===== src/rtl/mold_msg_fifo.sv =====
// rtl/mold_msg_fifo.sv - whole-message elastic FIFO between MoldUDP64 extractor and ITCH decoder
module mold_msg_fifo #(
  parameter int AXI_DATA_W = 64,
  parameter int AXI_KEEP_W = 8,
  parameter int ML_W       = 16,
  parameter int DEPTH      = 16,
  parameter int CNT_W      = 16
) (
  input  logic                  clk,
  input  logic                  nreset,
  input  logic                  mold_msg_v_i,
  input  logic                  mold_msg_start_i,
  input  logic [ML_W-1:0]       mold_msg_len_i,
  input  logic [AXI_KEEP_W-1:0] mold_msg_mask_i,
  input  logic [AXI_DATA_W-1:0] mold_msg_data_i,
  output logic                  itch_msg_v_o,
  input  logic                  itch_msg_ready_i,
  output logic                  itch_msg_start_o,
  output logic                  itch_msg_last_o,
  output logic [ML_W-1:0]       itch_msg_len_o,
  output logic [AXI_KEEP_W-1:0] itch_msg_mask_o,
  output logic [AXI_DATA_W-1:0] itch_msg_data_o,
  output logic [CNT_W-1:0]      drop_cnt_o,
  output logic                  err_proto_o
);

  localparam int PW = $clog2(DEPTH);
  localparam int KS = $clog2(AXI_KEEP_W);
  localparam logic [PW:0] FULL_OCC = (PW+1)'(DEPTH);

  typedef enum logic [1:0] {S_IDLE, S_WRITE, S_DROP} state_e;

  state_e          state_q, state_d;
  logic [ML_W-1:0] rem_q, rem_d;
  logic [ML_W-1:0] len_q, len_d;
  logic [CNT_W-1:0] drop_cnt_q;
  logic            err_q;

  logic [PW-1:0]   wr_ptr_q, rd_ptr_q;
  logic [PW:0]     occ_q;
  logic [PW:0]     free;

  logic [ML_W-1:0] len_sum, beats_raw, beats;
  logic            fits;
  logic            wr_en, wr_start, wr_last;
  logic            drop_hit, proto_hit, pop;

  logic [AXI_DATA_W-1:0] mem_data  [DEPTH];
  logic [AXI_KEEP_W-1:0] mem_mask  [DEPTH];
  logic [ML_W-1:0]       mem_len   [DEPTH];
  logic                  mem_start [DEPTH];
  logic                  mem_last  [DEPTH];

  // Beat count is rounded up in ML_W bits; a zero result still occupies one beat
  assign len_sum   = mold_msg_len_i + ML_W'(AXI_KEEP_W - 1);
  assign beats_raw = len_sum >> KS;
  assign beats     = (beats_raw == '0) ? ML_W'(1) : beats_raw;
  assign free      = FULL_OCC - occ_q;
  assign fits      = (32'(beats) <= 32'(free));
  assign pop       = itch_msg_v_o & itch_msg_ready_i;

  // Per-beat decode: decide write/drop/error and the next message-tracking state
  always_comb begin
    state_d   = state_q;
    rem_d     = rem_q;
    len_d     = len_q;
    wr_en     = 1'b0;
    wr_start  = 1'b0;
    drop_hit  = 1'b0;
    proto_hit = 1'b0;
    if (mold_msg_v_i) begin
      if (mold_msg_start_i) begin
        // A start while a message is open means the previous one was truncated
        proto_hit = (state_q != S_IDLE);
        len_d     = mold_msg_len_i;
        rem_d     = beats - ML_W'(1);
        if (fits) begin
          wr_en    = 1'b1;
          wr_start = 1'b1;
          state_d  = (rem_d == '0) ? S_IDLE : S_WRITE;
        end else begin
          drop_hit = 1'b1;
          state_d  = (rem_d == '0) ? S_IDLE : S_DROP;
        end
      end else begin
        case (state_q)
          S_WRITE: begin
            wr_en   = 1'b1;
            rem_d   = rem_q - ML_W'(1);
            state_d = (rem_d == '0) ? S_IDLE : S_WRITE;
          end
          S_DROP: begin
            rem_d   = rem_q - ML_W'(1);
            state_d = (rem_d == '0) ? S_IDLE : S_DROP;
          end
          default: proto_hit = 1'b1;
        endcase
      end
    end
  end

  assign wr_last = (rem_d == '0);

  // Write FSM state, latched length, saturating drop counter and sticky error
  always_ff @(posedge clk or negedge nreset) begin
    if (!nreset) begin
      state_q    <= S_IDLE;
      rem_q      <= '0;
      len_q      <= '0;
      drop_cnt_q <= '0;
      err_q      <= 1'b0;
    end else begin
      state_q <= state_d;
      rem_q   <= rem_d;
      len_q   <= len_d;
      if (drop_hit && (drop_cnt_q != '1)) begin
        drop_cnt_q <= drop_cnt_q + CNT_W'(1);
      end
      if (proto_hit) begin
        err_q <= 1'b1;
      end
    end
  end

  // Entry storage; contents are meaningless until occupancy covers them
  always_ff @(posedge clk) begin
    if (wr_en) begin
      mem_data[wr_ptr_q]  <= mold_msg_data_i;
      mem_mask[wr_ptr_q]  <= mold_msg_mask_i;
      mem_len[wr_ptr_q]   <= len_d;
      mem_start[wr_ptr_q] <= wr_start;
      mem_last[wr_ptr_q]  <= wr_last;
    end
  end

  // Pointers wrap naturally; occupancy tracks +write -pop
  always_ff @(posedge clk or negedge nreset) begin
    if (!nreset) begin
      wr_ptr_q <= '0;
      rd_ptr_q <= '0;
      occ_q    <= '0;
    end else begin
      if (wr_en) wr_ptr_q <= wr_ptr_q + PW'(1);
      if (pop)   rd_ptr_q <= rd_ptr_q + PW'(1);
      case ({wr_en, pop})
        2'b10:   occ_q <= occ_q + (PW+1)'(1);
        2'b01:   occ_q <= occ_q - (PW+1)'(1);
        default: occ_q <= occ_q;
      endcase
    end
  end

  assign itch_msg_v_o     = (occ_q != '0);
  assign itch_msg_start_o = mem_start[rd_ptr_q];
  assign itch_msg_last_o  = mem_last[rd_ptr_q];
  assign itch_msg_len_o   = mem_len[rd_ptr_q];
  assign itch_msg_mask_o  = mem_mask[rd_ptr_q];
  assign itch_msg_data_o  = mem_data[rd_ptr_q];
  assign drop_cnt_o       = drop_cnt_q;
  assign err_proto_o      = err_q;

`ifndef SYNTHESIS
  // Start-of-message reservation must make a write into a full FIFO impossible
  a_no_overflow: assert property (@(posedge clk) disable iff (!nreset)
                                  !(wr_en && (occ_q == FULL_OCC)));
`endif

endmodule


===== config.mk =====
export PLATFORM = asap7
export DESIGN_NAME = mold_msg_fifo
export DESIGN_NICKNAME = d
export VERILOG_FILES = /design/src/rtl/mold_msg_fifo.sv
export SDC_FILE = /design/constraint.sdc
export NUM_CORES = 2
export LEC_CHECK = 0
export ABC_AREA = 1
export BUFFER_PORTS_ARGS = -buffer_cell BUFx3_ASAP7_75t_R
export CAP_MARGIN = 10
export CORE_MARGIN = 3
export CORE_UTILIZATION = 67
export CORNER = TC
export DETAILED_ROUTE_END_ITERATION = 7
export PLACE_DENSITY = 0.95
export SLEW_MARGIN = 20
export SYNTH_ARGS = -nofsm -noshare
export SYNTH_HDL_FRONTEND = slang
export SYNTH_SLANG_ARGS = --single-unit

===== constraint.sdc =====
# times in ps, capacitances in fF
create_clock -name clk -period 1080 [get_ports clk]
set_clock_uncertainty 20 [all_clocks]
set_input_delay 162 -clock clk [delete_from_list [all_inputs] [get_ports clk]]
set_output_delay 162 -clock clk [all_outputs]
set_load 0.5 [all_outputs]

== Yosys cells after proc, flatten, opt, wreduce, memory -nomap -nowiden ==
Memories as Yosys holds them, arrays and structs flattened.
Index checks and enable logic that the tools add are counted.
Cells by class
  $add $sub $neg: 9
  order comparisons: 1
  equal/unequal tests: 5
  multiplexer cells: 28
  bitwise operators: 1
  reductions and logical operators: 11
Operators by type and width (number)
  2-to-1 mux 16 bit: 5
  zero test 16 bit: 4
  adder 16 x 1 -> 16 bit (second input constant): 1
  adder 16 x 3 -> 16 bit (second input constant): 1
  2-to-1 mux 1 bit: 16
  inequality test 16 bit (second input constant): 1
  subtractor 16 x 1 -> 16 bit (second input constant): 1
  subtractor 13 x 1 -> 14 bit (second input constant): 1
  less-or-equal comparator 13 x 5 -> 1 bit: 1
  2-to-1 mux 13 bit: 1
  one-hot mux 5 bit (2 select lines): 1
  adder 4 x 1 -> 4 bit (second input constant): 2
  2-to-1 mux 2 bit: 4
  adder 5 x 1 -> 5 bit (second input constant): 1
  nonzero test 5 bit: 1
  subtractor 5 x 1 -> 5 bit (second input constant): 1
  subtractor 5 bit (first input constant): 1
  == test 2 x 1 -> 1 bit (second input constant): 2
  == test 2 bit (second input constant): 2
  one-hot mux 2 bit (2 select lines): 1
  nonzero test 2 bit: 2
  nonzero test 3 bit: 1
  AND reduction 2 bit: 1
  OR reduction 2 bit: 1
  other kinds (2): 2
Word-level totals
  register bits after elaboration: 64
  RAM bits: 1440
  input port bits: 93
  output and inout bits: 108
  word-level logic and storage cells: 68
  memories: 5
Memories
  mem_data: words 16, bits a word 64, rd ports 1, clocked after memory_dff 0, write ports 1, line 48  | logic [AXI_DATA_W-1:0] mem_data [DEPTH];
  mem_len: words 16, bits a word 16, rd ports 1, clocked after memory_dff 0, write ports 1, line 50  | logic [ML_W-1:0] mem_len [DEPTH];
  mem_mask: words 16, bits a word 8, rd ports 1, clocked after memory_dff 0, write ports 1, line 49  | logic [AXI_KEEP_W-1:0] mem_mask [DEPTH];
  mem_last: words 16, bits a word 1, rd ports 1, clocked after memory_dff 0, write ports 1, line 52  | logic mem_last [DEPTH];
  mem_start: words 16, bits a word 1, rd ports 1, clocked after memory_dff 0, write ports 1, line 51  | logic mem_start [DEPTH];

== Logic depth before layout (Yosys ltp) ==
  word-level depth: 9
  mapped depth: 24
  depth with buffers taken out: 22

== Least setup slack after synthesis ==
No wires, ideal clock.
  kind: input-to-reg
  start point: input mold_msg_len_i[5]
  end point: register occ_q[3]
  library setup time: 18.9 ps
  arrival time: 704.8 ps
  required time: 1041.1 ps
  path slack: 336.3 ps
  stages: 23
  path buffers: 2
  cell sequence: BUFx4f NAND2x2 NOR2x2 NAND3x2 XNOR2x2 NOR2x1 NAND3x2 OAI21x1 OAI21x1 NAND2x1 INVx1 NOR2x2 NOR2x2 NOR2x2 BUFx12f NOR2x1 FAx1 INVx1 FAx1 NOR2x1 NAND2x1 OAI21x1 XOR2x2
On the way
  cells in the longest elaborated chain, start to end: 9
  elaborated cells between the ends (all ways): 11
  classes of those cells: add/sub (1); order compare (1); eq/ne (2); mux (5); reduce/logical (2)
Ends and longest elaborated chain
  start: declaration: line 13  | input logic [ML_W-1:0] mold_msg_len_i,
  adder 16 x 3 -> 16 bit (*): line 55  | assign len_sum = mold_msg_len_i + ML_W'(AXI_KEEP_W - 1);
  zero test 16 bit: line 57  | assign beats = (beats_raw == '0) ? ML_W'(1) : beats_raw;
  2-to-1 mux 13 bit (*): line 57
  less-or-equal comparator 13 x 5 -> 1 bit (*): line 59  | assign fits = (32'(beats) <= 32'(free));
  2-to-1 mux 1 bit (*): line 77  | if (fits) begin
  2-to-1 mux 1 bit (*): line 72  | if (mold_msg_start_i) begin
  2-to-1 mux 1 bit (*): line 71  | if (mold_msg_v_i) begin
  == test 2 x 1 -> 1 bit / == test 2 bit (equally long branches): line 145  | case ({wr_en, pop})
  one-hot mux 5 bit (2 select lines) / nonzero test 2 bit (equally long branches)
  end signal: assignment: line 146  | 2'b10: occ_q <= occ_q + (PW+1)'(1);
  end signal: assignment: line 147  | 2'b01: occ_q <= occ_q - (PW+1)'(1);
  end signal: assignment: line 148  | default: occ_q <= occ_q;
  end: declaration: line 40  | logic [PW:0] occ_q;
Every way passes the cells marked *; elsewhere a longest branch is shown, timed or not.
A chain may end at the register's enable or synchronous reset.

== Worst setup path in the final report ==
  start point: register rd_ptr_q[0]
  end point: output itch_msg_data_o[57]
On the way
  cells in the longest elaborated chain, start to end: 1
Ends and longest elaborated chain
  start: declaration: line 39  | logic [PW-1:0] wr_ptr_q, rd_ptr_q;
  start signal: assignment: line 144  | if (pop) rd_ptr_q <= rd_ptr_q + PW'(1);
  memory read (16 x 64 bit)
  end: declaration: line 22  | output logic [AXI_DATA_W-1:0] itch_msg_data_o,
No other way between the ends.

==> results.cfg <==
[yosys]
yosysUniqueCellTypes = 39
synth_seq_cells = 1504
syn_area_per_cell_um2 = 0.133
synth_area_um2 = 989
synth_flop_cell = DFFHQNx1
synth_warnings = 1
async_flop_share_pct = 4.26
synthCells = 7445
ys_seq_area_share_pct = 44.9

[power_and_ir_drop]
powerDensity_nw_per_um2 = 8370
switchingPower_mw = 2.75
p_clk_share_pct = 14.3
p_int_mw = 5.71
switching_share_pct = 32.5
p_leak_nw = 835
seqPwrFrac_pct = 42.5
power_frac_comb_pct = 43.2
peakVddDrop_mv = 4.07

[worst_setup_path]
cp-start-kind = flip-flop
path_cells = BUFx3 > BUFx10 > BUFx24 > BUFx24 > BUFx3 > AO21x1 > AO21x1 > OA211x2 > OA21x2 > OA21x2 > AOI21x1 > BUFx3
endpoint_kind = output pin
crit_required_ps = 898
r2r_setup_slack_ps = 303
setup.worst_path.start = rd_ptr_q[0]
cp_common_cell = BUFx3
r2r-start = occ_q[0]
critical_path.max_stage_delay_ps = 98
worstPathMaxFanout = 79
crit_arrival_ps = 737
cpMaxStageDelayCell = BUFx3
crit_type = reg -> out

[sta]
max_freq_mhz = 1090
rsz0062_at_grt = no
maxSlewHeadroom_pct = -12.5
hold-worst-slack_ps = 30.5
period_share_pct = 85.1
tightest_slew_ps = 360
fin_setup_tns_ps = 0
drv_slew = 51
finalSetupViolCount = 0
period_needed_ps = 919
hold_viol_final = 0

[clock_network]
cts_buffers = 77
clkLatencyLatePin_ps = 111
root_buffer = BUFx8
cts_max_level = 3
cts_buffer_depth = 3
cts_hold_buffers = 0
cts_setup_buffers = 0
cts_sinks = 1504
ctsResizeCount = 0
cts_tree = done
clk_pin_slew_ps = 18

[route]
wl_per_cell_um = 2.86
drt_iter0_drc = 1752
drt_pre_antenna_iters = 5
wl_m3_um = 11100
vias_per_cell = 8.86
routed_wl_um = 21600
routed.top_layer = M6
wl_m2_um = 6780
ant_nets = 0
wl_m4_um = 3240
via_count = 66900
drc_errors = 0

[layout]
regArea_um2 = 444
multiInputGateArea_um2 = 481
drive_above_1_share_pct = 17.2
area_growth_pct = 2.29
antenna_cells = 0
fin_area_um2 = 1010
fin_nets = 7234
most-common-layout-cells = AO21x1 (1873), DFFHQNx1 (1440), NOR2x1 (1163)
final_common_cell = AO21x1
fillers = 6277

[worst_hold_path]
min_path_type = reg -> reg
min_from = mem_data[12][21]

[placed_design]
routabilityCongestion = 0.571
portBuffers = 200
hpwl_um = 12700
placed_area_um2 = 976

[grt]
grt_pass1_wl_um = 32800
grt_overflow = 0
grt_pass1_vias = 60800
grt_usage_pct = 12.6
grt_max_degree = 165

[floorplan]
initial_core_util_pct = 67.7
io_pins = 201
dieWidth_um = 44.4
core_area_um2 = 1460
num_rows = 141
fp.dieArea_um2 = 1970
die_y_um = 44.4

[run_status]
violations = slew limit
run_status = finished with violations

[job]
cap_viol_max_count = 0
-- kinds of logic (layout without fill, tap and decap cells) --
family	Yosys count	in the layout	synth area share [%]
fa+ha+maj	2	2	0.0413
flops	1504	1504	44.9
simple gates	1950	1950	17.7
other cells	1	64	0.00442
compound gates	3063	3063	30.1
buf+inv	876	567	6.47
xor+xnor	49	49	0.794
-- sequential cells by signal, summed over array words and instances (netlist names) --
signal       cells
wr_ptr_q         4
mem_data      1024
mem_last        16
err_proto_o      1
mem_start       16
drop_cnt_o      16
rd_ptr_q         4
occ_q            5
rem_q           16
mem_len        256
state_q          2
mem_mask       128
len_q           16
-- worst paths after layout --
kind / cells after the start / endpoint
worst max register to register: 18 / mem_data[6][34]
worst max-delay path: 12 / itch_msg_data_o[57]
max in group asynchronous: 2 / drop_cnt_o[6]
worst min register to register: 1 / mem_data[12][21]
min in group asynchronous: 1 / len_q[10]
worst min-delay path: 1 / mem_data[12][21]
-- cell usage after synthesis, types with 68 or more instances --
library cell	count	area [um^2]
DFFHQNx1	1440	420
OA211x2	246	28.7
BUFx3	96	8.40
AO21x1	1873	164
NAND2x1	468	40.9
OAI21x1	419	48.9
AO21x2	68	6.94
OR3x1	224	19.6
INVx1	104	4.55
NOR2x1	1163	102
BUFx2	648	47.2
OA21x2	347	35.4
-- layout make-up --
class	count	area share [%]
Timing Repair Buffer	322	3.42
Clock inverter	14	0.151
Clock buffer	125	3.22
Sequential cell	1504	43.9
Tie cell	64	0.277
Inverter	106	0.487
Multi-Input combinational cell	5064	47.5
Tap cell	353	1.02
-- critical path, delay by kind of cell, from the launching register on --
family	cells	cell delay, ps
compound gates	6	171
buf+inv	6	298
flops	1	73
-- per-stage QoR --
stage	setup slack, ps	power, mW	instances	utilization, %
finish	161	8.47	7552	69.2
floorplan	336	6.67	7508	-
global placement	234	7.18	7406	66.7
CTS	224	8.42	7547	69.1
detailed placement	222	7.25	7408	66.8
global route	135	8.68	7552	69.2
-- per-layer routing --
layer,global-route usage (%),up-vias
M1,-,24600
M2,28.6,36400
M3,27.6,5532
M4,2.83,418
M5,2.04,6
M6,0,0
M7,0,-
-- power by group through the flow --
| stage | clock network (mW) | registers, mW | logic (mW) |
|---|---|---|---|
| floorplan | 0 | 3.59 | 3.08 |
| global placement | 0 | 3.63 | 3.54 |
| detailed placement | 0 | 3.65 | 3.60 |
| CTS | 1.20 | 3.60 | 3.62 |
| global route | 1.24 | 3.63 | 3.81 |
| finish | 1.21 | 3.60 | 3.66 |
(Power assumes the default switching activity.)
